===== src/rtl/qdec_pkg.sv =====
// Shared types and the phase-step classifier for the quadrature decoder.
// Phase encoding is {A,B}; the forward (up) order is 00->01->11->10->00.
package qdec_pkg;

    typedef enum logic {
        INIT = 1'b0,
        RUN  = 1'b1
    } qdec_state_t;

    localparam logic [1:0] PH_00 = 2'b00;
    localparam logic [1:0] PH_01 = 2'b01;
    localparam logic [1:0] PH_11 = 2'b11;
    localparam logic [1:0] PH_10 = 2'b10;

    typedef struct packed {
        logic valid;
        logic dir;
        logic illegal;
    } qdec_dir_t;

    // dir is only meaningful when valid is set; 1 = up
    function automatic qdec_dir_t qdec_dir(input logic [1:0] p, input logic [1:0] s);
        qdec_dir_t r;
        r = '0;
        if (p != s) begin
            if ((p ^ s) == 2'b11) begin
                r.illegal = 1'b1;
            end else begin
                r.valid = 1'b1;
                r.dir   = ((p == PH_00) && (s == PH_01)) ||
                          ((p == PH_01) && (s == PH_11)) ||
                          ((p == PH_11) && (s == PH_10)) ||
                          ((p == PH_10) && (s == PH_00));
            end
        end
        return r;
    endfunction

endpackage


===== src/rtl/qdec_sync_filter.sv =====
// Per-phase synchronizer chain plus optional stability filter (QDEC_FILTER_EN).
// Latency: SYNC_STAGES cycles, plus FILTER_LEN with the filter; no backpressure.
// Backpressure: none, the output simply follows the (filtered) input level.
module qdec_sync_filter #(
    parameter int SYNC_STAGES = 2
`ifdef QDEC_FILTER_EN
    , parameter int FILTER_LEN = 4
`endif
) (
    input  logic clk,
    input  logic rst,
    input  logic d_async,
    output logic q
);

    logic [SYNC_STAGES-1:0] r_sync;

    always_ff @(posedge clk) begin
        if (rst) begin
            r_sync <= '0;
        end else begin
            r_sync <= {r_sync[SYNC_STAGES-2:0], d_async};
        end
    end

`ifdef QDEC_FILTER_EN
    localparam int CW = $clog2(FILTER_LEN + 1);

    logic [CW-1:0] r_cnt;
    logic          r_q;
    logic          w_in;

    assign w_in = r_sync[SYNC_STAGES-1];

    // r_cnt counts consecutive cycles the input has disagreed with r_q
    always_ff @(posedge clk) begin
        if (rst) begin
            r_cnt <= '0;
            r_q   <= 1'b0;
        end else if (w_in == r_q) begin
            r_cnt <= '0;
        end else if (r_cnt == CW'(FILTER_LEN - 1)) begin
            r_q   <= w_in;
            r_cnt <= '0;
        end else begin
            r_cnt <= r_cnt + 1'b1;
        end
    end

    assign q = r_q;
`else
    assign q = r_sync[SYNC_STAGES-1];
`endif

endmodule


===== src/rtl/quad_decoder.sv =====
// Quadrature A/B decoder: count-enable pulse + direction, sticky error and saturating error count.
// Latency: pin edge to cnt_en is SYNC_STAGES+1 cycles (+FILTER_LEN when QDEC_FILTER_EN is defined).
// Backpressure: none; accepts one quarter-step per cycle, en=0 only suppresses pulses and errors.
module quad_decoder #(
    parameter int SYNC_STAGES = 2,
    parameter int FILTER_LEN  = 4,
    parameter int ERR_CNT_W   = 8
) (
    input  logic                 clk,
    input  logic                 rst,
    input  logic                 en,
    input  logic                 a_in,
    input  logic                 b_in,
    input  logic                 err_clr,
    output logic                 cnt_en,
    output logic                 cnt_mode,
    output logic                 err,
    output logic [ERR_CNT_W-1:0] err_cnt,
    output logic [1:0]           phase
);
    import qdec_pkg::*;

`ifdef QDEC_FILTER_EN
    localparam int FILT_LAT = FILTER_LEN;
`else
    localparam int FILT_LAT = 0 * FILTER_LEN;
`endif
    // INIT spans the full input pipeline so phase holds a real sample before RUN compares
    localparam int INIT_LEN = SYNC_STAGES + 1 + FILT_LAT;
    localparam int ICW      = $clog2(INIT_LEN + 1);

    logic                 w_a;
    logic                 w_b;
    logic [1:0]           w_s;
    qdec_dir_t            w_dir;
    logic                 w_err_evt;

    qdec_state_t          r_state;
    logic [ICW-1:0]       r_init_cnt;
    logic [1:0]           r_phase;
    logic                 r_cnt_en;
    logic                 r_cnt_mode;
    logic                 r_err;
    logic [ERR_CNT_W-1:0] r_err_cnt;

`ifdef QDEC_FILTER_EN
    qdec_sync_filter #(.SYNC_STAGES(SYNC_STAGES), .FILTER_LEN(FILTER_LEN)) u_sync_a (
        .clk(clk), .rst(rst), .d_async(a_in), .q(w_a)
    );
    qdec_sync_filter #(.SYNC_STAGES(SYNC_STAGES), .FILTER_LEN(FILTER_LEN)) u_sync_b (
        .clk(clk), .rst(rst), .d_async(b_in), .q(w_b)
    );
`else
    qdec_sync_filter #(.SYNC_STAGES(SYNC_STAGES)) u_sync_a (
        .clk(clk), .rst(rst), .d_async(a_in), .q(w_a)
    );
    qdec_sync_filter #(.SYNC_STAGES(SYNC_STAGES)) u_sync_b (
        .clk(clk), .rst(rst), .d_async(b_in), .q(w_b)
    );
`endif

    assign w_s       = {w_a, w_b};
    assign w_dir     = qdec_dir(r_phase, w_s);
    assign w_err_evt = (r_state == RUN) && en && w_dir.illegal;

    always_ff @(posedge clk) begin
        if (rst) begin
            r_state    <= INIT;
            r_init_cnt <= '0;
            r_phase    <= PH_00;
            r_cnt_en   <= 1'b0;
            r_cnt_mode <= 1'b1;
            r_err      <= 1'b0;
            r_err_cnt  <= '0;
        end else begin
            // previous phase always tracks, so re-enabling cannot emit a stale step
            r_phase  <= w_s;
            r_cnt_en <= 1'b0;

            case (r_state)
                INIT: begin
                    if (r_init_cnt == ICW'(INIT_LEN - 1)) begin
                        r_state <= RUN;
                    end else begin
                        r_init_cnt <= r_init_cnt + 1'b1;
                    end
                end
                RUN: begin
                    if (en && w_dir.valid) begin
                        r_cnt_en   <= 1'b1;
                        r_cnt_mode <= w_dir.dir;
                    end
                end
                default: r_state <= INIT;
            endcase

            // a fresh error outranks a simultaneous clear
            if (w_err_evt) begin
                r_err <= 1'b1;
                if (err_clr) begin
                    r_err_cnt <= ERR_CNT_W'(1);
                end else if (!(&r_err_cnt)) begin
                    r_err_cnt <= r_err_cnt + 1'b1;
                end
            end else if (err_clr) begin
                r_err     <= 1'b0;
                r_err_cnt <= '0;
            end
        end
    end

    assign cnt_en   = r_cnt_en;
    assign cnt_mode = r_cnt_mode;
    assign err      = r_err;
    assign err_cnt  = r_err_cnt;
    assign phase    = r_phase;

endmodule


===== config.mk =====
export PLATFORM = asap7
export DESIGN_NAME = quad_decoder
export DESIGN_NICKNAME = d
export VERILOG_FILES = /design/src/rtl/qdec_pkg.sv /design/src/rtl/qdec_sync_filter.sv /design/src/rtl/quad_decoder.sv
export SDC_FILE = /design/constraint.sdc
export NUM_CORES = 1
export LEC_CHECK = 0
export BUFFER_PORTS_ARGS = -buffer_cell BUFx2_ASAP7_75t_R
export CAP_MARGIN = 20
export CORE_AREA = 1 1 6.4 6.6
export CORNER = TC
export CTS_BUF_LIST = BUFx8_ASAP7_75t_R BUFx16f_ASAP7_75t_R
export DETAILED_ROUTE_END_ITERATION = 6
export DIE_AREA = 0 0 7.4 7.6
export HOLD_SLACK_MARGIN = 5.0
export MAX_ROUTING_LAYER = M5
export PLACE_DENSITY = 0.69
export SLEW_MARGIN = 20
export SYNTH_ARGS = -nofsm -noshare
export SYNTH_HDL_FRONTEND = slang
export SYNTH_SLANG_ARGS = --single-unit

===== constraint.sdc =====
# times in ps, capacitances in fF
create_clock -name clk -period 225 [get_ports clk]
set_input_delay 67.5 -clock clk [delete_from_list [all_inputs] [get_ports clk]]
set_output_delay 67.5 -clock clk [all_outputs]
set_load 0.5 [all_outputs]

==> Yosys cells after proc, flatten, opt, wreduce, memory -nomap -nowiden <==
Cells that the tools add are included.
{ "classes": {"add_sub_neg": 2, "n_eq_ne": 10, "bitwise": 3, "muxes": 12, "reduce_logical": 18} }
{ "ops": {"columns": ["op", "n"], "rows": [
  ["8-bit 2-to-1 mux", 4],
  ["2-bit equality test, second input constant", 6],
  ["8-bit by 1-bit adder with 8-bit output, second input constant", 1],
  ["8-bit AND reduction", 1],
  ["1-bit logical AND", 7],
  ["1-bit 2-to-1 mux", 6],
  ["2-bit AND reduction", 3],
  ["2-bit by 1-bit equality test with 1-bit output, second input constant", 2],
  ["2-bit logical NOT", 2],
  ["1-bit logical OR", 3],
  ["3-bit 2-to-1 mux", 1],
  ["2-bit by 1-bit adder with 2-bit output, second input constant", 1],
  ["2-bit 2-to-1 mux", 1],
  ["2-bit != test", 1],
  ["2-bit != test, second input constant", 1],
  ["1-bit NOT", 2],
  ["2-bit nonzero test", 1],
  ["2-bit OR reduction", 1],
  ["2-bit XOR", 1]
]} }
{ "word_totals": {"reg_bits": 20, "in_bits": 6, "word_cells": 54, "out_inout_bits": 13} }

==> Longest topological paths before layout <==
Gate-level depths: netlist of run 1.
{ "depth": {"ltp_word": 10, "depth_mapped": 5, "ltp_nobuf": 4} }

==> Modules after synthesis <==
A second synthesis of run 1 with hierarchy kept.
{ "hier_totals": {"hier_cells": 109, "area_unflattened_um2": 14.405} }
{ "by_module_without_submodules": {"columns": ["mod", "seq_area_each_um2", "cells_per_inst", "area_per_inst_um2", "n_inst"], "rows": [
  ["quad_decoder", 4.666, 97, 12.568, 1],
  ["qdec_sync_filter", 0.583, 6, 0.919, 2]
]} }

==> Worst setup path after synthesis of run 1 <==
Ideal clock, no wire load.
{ "synth_timing": {"path_type": "reg-to-reg", "startpoint": "register u_sync_b.r_sync[1]", "endpoint": "register r_err_cnt[1] (netlist: err_cnt[1])", "n_path_buf": 1, "slack_ps": -22.1, "path_stages_with_launch": 6, "setup_ps": 20.1, "required_ps": 204.9, "period_less_slack_ps": 247.1, "t_arrival_ps": 227.0, "cell_sequence": "DFFHQNx1 > XNOR2x2 > OR4x2 > BUFx3 > OAI21x1 > OA211x2"} }
{ "synth_via": {"elab_chain_cells": 7, "elab_cells_between_ends": 9, "classes_between": "eq/ne: 2; mux: 3; bitwise: 1; reduce/logical: 3"} }
{ "synth_lines": {"columns": ["item", "line_no", "source"], "rows": [
  ["start: declaration", "qdec_sync_filter.sv:16", "logic [SYNC_STAGES-1:0] r_sync;"],
  ["start signal: assignment", "qdec_sync_filter.sv:22", "r_sync <= {r_sync[SYNC_STAGES-2:0], d_async};"],
  ["2-bit XOR", "qdec_pkg.sv:26", "if ((p ^ s) == 2'b11) begin"],
  ["2-bit equality test", "qdec_pkg.sv:26", null],
  ["1-bit 2-to-1 mux", "qdec_pkg.sv:26", null],
  ["3-bit 2-to-1 mux *", "qdec_pkg.sv:25", "if (p != s) begin"],
  ["1-bit logical AND *", "quad_decoder.sv:64", "assign w_err_evt = (r_state == RUN) && en && w_dir.illegal;"],
  ["2-bit nonzero test (no line)", null, null],
  ["2-bit AND reduction (no line)", null, null],
  ["end signal: assignment", "quad_decoder.sv:103", "r_err_cnt <= r_err_cnt + 1'b1;"],
  ["end: declaration", "quad_decoder.sv:44", "logic [ERR_CNT_W-1:0] r_err_cnt;"]
]} }
Every way passes the cells marked *; elsewhere a longest branch is shown, timed or not.
A chain may end at the register's enable or synchronous reset.

==> Worst setup path in the final report of run 1 <==
{ "layout_timing": {"startpoint": "register u_sync_b.r_sync[1]", "endpoint": "register r_err_cnt[0] (netlist: err_cnt[0])"} }
The elaborated chain is that of the path after synthesis.

==> results of run 1 <==
[final timing paths]
path                                        end  slack (ps)
setup / recovery        err_cnt[0]$_SDFFE_PP0P_          -8
hold / removal    u_sync_b.r_sync[0]$_SDFF_PP0_          41
setup reg to reg        err_cnt[0]$_SDFFE_PP0P_          -8
hold reg to reg   u_sync_a.r_sync[1]$_SDFF_PP0_          50
[layout make-up]
type	instances	area [µm²]	area share [%]
multi-input combinational	59	6.36	35.3
sequential	20	5.83	32.4
timing repair buffer	38	3.16	17.6
tap	40	1.17	6.48
inverter	17	0.773	4.29
clock buffer	4	0.700	3.89
[power groups by stage]
stage / Sequential [mW] / Clock (mW) / Combinational (mW)
finish: 0.119 / 0.0946 / 0.0276
global route: 0.119 / 0.0983 / 0.0290
CTS: 0.119 / 0.0956 / 0.0277
detailed placement: 0.122 / 0 / 0.0275
global placement: 0.122 / 0 / 0.0270
floorplan: 0.123 / 0 / 0.0195
[flip-flops by register name, indices dropped and copies added, names as in the netlist, 2 cells and up]
signal,count
u_sync_a.r_sync,2
err_cnt,8
r_init_cnt,2
u_sync_b.r_sync,2
phase,2
[layer usage]
metal  global-route usage [%]  vias to the layer above  share of wire [%]
M6                          -                        0                  0
M1                          -                      405                  -
M5                       2.69                        0                3.2
M7                          -                        -                  0
M4                       2.33                       12                9.6
M3                       9.91                       49                 46
M2                       11.3                      472                 41
[cell usage after synthesis (2+ instances only)]
library cell | instances | area share [%]
OR4x1 | 3 | 2.3
OA21x2 | 3 | 2.3
NOR2x1 | 9 | 5.9
AND3x1 | 6 | 3.9
XNOR2x2 | 4 | 4.8
BUFx2 | 2 | 1.1
OA211x2 | 4 | 3.5
OR3x1 | 5 | 3.3
OR4x2 | 2 | 1.8
OAI21x1 | 11 | 9.6
DFFHQNx1 | 20 | 44
INVx1 | 17 | 5.6
AND2x2 | 3 | 2.0
AO21x1 | 2 | 1.3
[through the flow]
step           instance area [µm²]  utilization, %  cells  worst slack (ps)  hold WS [ps]
2_1_floorplan                 13.4               -    100             -12.6          48.8
3_3_place_gp                  17.0            58.7    171             -7.63          49.1
3_5_place_dp                  17.0            58.7    171             -11.1          50.1
4_1_cts                       18.0            62.2    178             -8.47          40.8
5_1_grt                       18.0            62.3    178             -13.2          40.4
6_report                      18.0            62.3    178             -8.02          41.0
[worst register-to-register path: stages (launching register included)]
cell and delay (ps):
DFFHQNx1 57, XNOR2x2 39, OR4x2 54, BUFx6f 25, OR4x1 37, AND3x1 18
[what timing repair did]
action | in CTS | in global routing
setup buffers | 2 | 0
endpoints found under the setup margin | 7 | 9
gates resized for setup | 2 | 2
cloned | 1 | 0
hold buffers | 0 | 0
pin swaps | 4 | 1
[logic make-up (layout without fill, tap and decap cells)]
family,count (synthesis),after routing
flops,20,20
compound gates,21,21
buf+inv,21,59
xor+xnor,5,5
simple gates,33,33
==> results.tsv, run 1 <==
stage	metric	value	unit
setup_path	worst r2r path cells	5	
route	vias post-DR	938	
die	initial cell density of the core	46.1	%
die	die area	56.2	µm²
die	core area	28.9	µm²
sta	period utilisation layout	104	%
final_layout	diode count	0	
grt	first-pass GRT wire length	372	µm
grt	Total GRT Usage	6.93	%
setup_path	crit-path cells	XNOR2x2 -> OR4x2 -> BUFx6f -> OR4x1 -> AND3x1	
setup_path	critical path peak fanout	5	
route	number of vias per cell	5.27	
run_status	status	finished with violations	
sta	fmax	4290	MHz
final_layout	most common cell after layout, fill and taps aside	DFFHQNx1	
yosys	Adder-Cell Fraction of Synth Area	0	%
pwr	Sw Share	21.4	%
clock_network	worst-skew pair later-pin latency	45	ps
yosys	post-synthesis simple-gate area fraction	23.7	%
setup_path	CP Launch Type	flip-flop	
die	chip width	7.40	µm
sta	worst setup margin	-8.02	ps
grt	Remaining Overflow, GRT	0	
yosys	syn nets	106	
sta	clock skew	1.20	ps
final_layout	share of cells above drive strength 1	44.9	%
setup_path	crit-path max cell delay	57	ps
yosys	main combinational cell family by area after synthesis	simple AND/OR/NAND/NOR gates	
grt	largest net degree at the start of global routing	12	
final_layout	most frequent cells in the layout	DFFHQNx1, BUFx2, BUFx3	
setup_path	critical path arrival	275	ps
yosys	distinct cell type count after synthesis	23	
yosys	sequential fraction of the synthesis area	43.8	%
setup_path	RR Startpoint	u_sync_b.r_sync[1]$_SDFF_PP0_	
sta	count of final setup violators	3	
flow_run	max cap viols	0	
setup_path	CP Depth	5	
setup_path	Worst Path Required	267	ps
worst_hold_path	hold depth	2	
grt	vias in the first global route	911	
setup_path	WP buf/inv	1	
placed_design	hpwl dp	173	µm
clock_network	root buf cell	BUFx8	
route	M2 WL	89	µm
yosys	post-synthesis compound-gate area fraction	18.1	%
pwr	Lkg Pwr	18.3	nW
worst_hold_path	worst hold start	b_in	
clock_network	H-tree depth	1	
sta	Max Slew Vio Count	0	
sta	Final TNS setup	-11.7	ps
yosys	yosys warns	1	
route	# DRC	0	
pwr	Comb pwr share	11.4	%
pwr	Pwr Total	0.241	mW
setup_path	WS Path Type	reg -> reg	
pwr	NetSw	0.0516	mW
route	DRT Wirelength	219	µm
sta	RSZ-0062 raised after global routing	true	
die	chip height	7.60	µm
sta	Slew Limit Headroom	82.8	%
pwr	clock share of power	39.2	%
pwr	Max VDD drop	5090	µV
route	drt first pass iters	3	
clock_network	clk slew on worst S/H paths	15	ps
setup_path	CP Capture Type	flip-flop	
pwr	Flop pwr share	49.4	%
clock_network	CTS tree	done	
route	starting DRC count in detailed routing	20	
sta	Tmin final	233	ps
final_layout	Fill cells	161	
pwr	Cell Pwr Density	13400	mW/mm²
sta	worst-margin pin slew	55.1	ps
die	Core Rows	20	
setup_path	CP max stage cell	DFFHQNx1	
yosys	Mapped Area	13.3	µm²
final_layout	fin nets	145	
yosys	FFs w/ async S/R, synth	0	%
run_status	failing checks	setup timing	
sta	Final Hold Viols	0	
placed_design	RePlAce Congestion	0.530	
clock_network	deepest clock path buffer count	2	
yosys	syn_area_per_cell	0.133	µm²
die	# IOs	19	
route	post-route ant nets	0	
pwr	Int Pwr	0.190	mW
worst_hold_path	HP Class	in -> reg	
yosys	Synth Instances	100	
clock_network	CTS buffer count	3	
route	wire per inst	1.23	µm
setup_path	CP delay by family, top	simple AND/OR/NAND/NOR gates	
route	wire length on M4	21	µm
final_layout	area grow syn2layout	35.2	%
setup_path	Setup crit start	u_sync_b.r_sync[1]$_SDFF_PP0_	
route	Routed M3 length	101	µm
yosys	Synth Flop Type	DFFHQNx1	
placed_design	I/O Buffers	18	
clock_network	Num Clock Sinks	20	
yosys	FF+latch count, synth	20	
yosys	xor and xnor area share after synthesis	6.02	%
Power figures use the tool's default switching activity.
==> run 2: changes to the inputs <==
--- a/config.mk
+++ b/config.mk
@@ -17,3 +17,3 @@
 export PLACE_DENSITY = 0.69
-export SLEW_MARGIN = 20
+export SLEW_MARGIN = 10
 export SYNTH_ARGS = -nofsm -noshare
==> constraint.sdc (replaced) <==
# times in ps, capacitances in fF
create_clock -name clk -period 225 [get_ports clk]
set_input_delay 45 -clock clk [delete_from_list [all_inputs] [get_ports clk]]
set_output_delay 45 -clock clk [all_outputs]
set_load 0.5 [all_outputs]
==> run 2 against run 1 <==
  * The run still ends with setup timing unresolved
  * Critical path depth is the same
  * Die area did not move
  * First-iteration DRC count is 40% higher
  * Final area shrank 0.32%
  * Power up 0.66%
  * Largest power group unchanged
  * Clock-buffer cell count unchanged
  * Non-clock buffer count decreased by 1
  * Clock power increased by 0.7%
  * Core utilization decreased by 0.20 points
  * Combinational power increased by 2%
==> results.tsv, run 2 (synthesis results as in run 1) <==
stage	metric	value	unit	change
final_layout	share of cells above drive strength 1	42.8	%	-2.2 points
die	chip width	7.40	µm	unchanged
setup_path	critical path arrival	263	ps	-11 ps
route	Routed M3 length	114	µm	+13%
setup_path	Setup crit start	u_sync_b.r_sync[1]$_SDFF_PP0_		
route	M2 WL	101	µm	+13%
worst_hold_path	HP Class	in -> reg		
flow_run	max cap viols	0		unchanged
route	starting DRC count in detailed routing	28		+40%
sta	clock skew	1.63	ps	+0.429 ps
sta	Final TNS setup	-18.1	ps	-6.42 ps
sta	Final Hold Viols	0		unchanged
sta	Tmin final	230	ps	-3.45 ps
sta	worst setup margin	-4.57	ps	+3.45 ps
run_status	failing checks	setup timing		
final_layout	fin cells	178		unchanged
sta	worst-margin pin slew	56.6	ps	+1.43 ps
pwr	Pwr Total	0.243	mW	+0.66%
final_layout	fin util	62.1	%	-0.20 points
grt	vias in the first global route	982		+7.8%
die	core area	28.9	µm²	unchanged
route	wire length on M4	12	µm	-43%
pwr	Lkg Pwr	17.9	nW	-2.3%
route	wire per inst	1.32	µm	+7.3%
route	drt first pass iters	3		unchanged
die	die area	56.2	µm²	unchanged
grt	Remaining Overflow, GRT	0		unchanged
route	DRT Wirelength	235	µm	+7.3%
sta	count of final setup violators	6		+3
final_layout	most common cell after layout, fill and taps aside	DFFHQNx1		
placed_design	DP Worst Slack	-19.7	ps	-8.59 ps
clock_network	H-tree depth	1		unchanged
die	chip height	7.60	µm	unchanged
clock_network	Post-CTS Resized	0		-2
setup_path	Worst Path Required	259	ps	-8 ps
setup_path	reg2reg setup slack	-5	ps	+3 ps
die	# IOs	19		unchanged
setup_path	WS Path Type	reg -> reg		
setup_path	critical path peak fanout	6		+1
clock_network	CTS tree	done		
sta	Slew Limit Headroom	82.3	%	-0.45 points
grt	first-pass GRT wire length	401	µm	+7.8%
pwr	Max VDD drop	6030	µV	+19%
final_layout	area grow syn2layout	34.7	%	
grt	Total GRT Usage	7.32	%	+0.39 points
sta	period utilisation layout	102	%	-1.5 points
clock_network	worst-skew pair later-pin latency	45	ps	about the same
final_layout	number of flip-flops under the largest register name	8		unchanged
worst_hold_path	worst hold start	b_in		
die	initial cell density of the core	46.1	%	unchanged
placed_design	Cells after DPL	170		-0.58%
clock_network	clk slew on worst S/H paths	16	ps	about the same
clock_network	deepest clock path buffer count	2		unchanged
placed_design	RePlAce Congestion	0.550		+3.7%
sta	fmax	4360	MHz	+1.5%
setup_path	CP Capture Type	flip-flop		
route	number of vias per cell	5.32		+0.96%
setup_path	RR Startpoint	u_sync_b.r_sync[1]$_SDFF_PP0_		
placed_design	I/O Buffers	18		unchanged
placed_design	hpwl dp	170	µm	-1.7%
final_layout	most frequent cells in the layout	DFFHQNx1, BUFx2, BUFx3		
final_layout	diode count	0		unchanged
run_status	status	finished with violations		
die	Core Rows	20		unchanged
clock_network	CTS buffer count	3		unchanged
clock_network	Num Clock Sinks	20		unchanged
setup_path	CP Launch Type	flip-flop		
route	vias post-DR	947		+0.96%
pwr	Cell Pwr Density	13500	mW/mm²	+0.99%
sta	Max Slew Vio Count	0		unchanged
route	post-route ant nets	0		unchanged
final_layout	fin nets	145		unchanged
grt	largest net degree at the start of global routing	12		unchanged
sta	RSZ-0062 raised after global routing	true		
route	# DRC	0		unchanged
clock_network	root buf cell	BUFx8		
==> run 2: layout make-up <==
cell class / count / area (µm²)
Fill cell: 167 / 10.9
Sequential cell: 20 / 5.83
Clock buffer: 4 / 0.700
Inverter: 17 / 0.744
Timing Repair Buffer: 37 / 3.03
Multi-Input combinational cell: 60 / 6.46
Tap cell: 40 / 1.17
==> run 2: timing repair <==
item	CTS	global route
pin swaps	3	4
hold endpoints to repair	0	0
hold buffers	0	0
cloned	1	0
setup endpoints to repair	6	8
setup buffers	3	1
==> run 2: where the power goes <==
part / total (mW) / switching, mW / internal [mW]
Clock: 0.0953 / 0.0351 / 0.0602
Combinational: 0.0281 / 0.0121 / 0.0160
Sequential: 0.119 / 0.00585 / 0.114
==> run 2: worst paths after layout <==
path / endpoint / cells past startpoint
max: err_cnt[3]$_SDFFE_PP0P_ / 5
max reg2reg: err_cnt[3]$_SDFFE_PP0P_ / 5
min reg2reg: u_sync_b.r_sync[1]$_SDFF_PP0_ / 1
min: u_sync_b.r_sync[0]$_SDFF_PP0_ / 2
==> run 2: layer usage <==
metal | global-route usage, % | share of wire, % | vias up
M1 | - | - | 408
M2 | 13.0 | 43 | 495
M3 | 10.7 | 49 | 34
M4 | 2.02 | 5.1 | 10
M5 | 1.87 | 2.1 | 0
M6 | - | 0 | 0
M7 | - | 0 | -
==> run 2: worst max-delay path: stages, from the launching register on <==
cell and delay, ps:
DFFHQNx1 58, XNOR2x2 41, OR4x2 55, BUFx6f 25, OAI21x1 11, OA211x2 27
==> run 2: metrics by stage <==
stage	instance area, µm²	hold slack, ps
6_report	17.9	18.4
2_1_floorplan	13.4	40.7
5_1_grt	17.9	17.9
3_3_place_gp	16.9	49.1
3_5_place_dp	16.9	50.1
4_1_cts	17.9	18.7
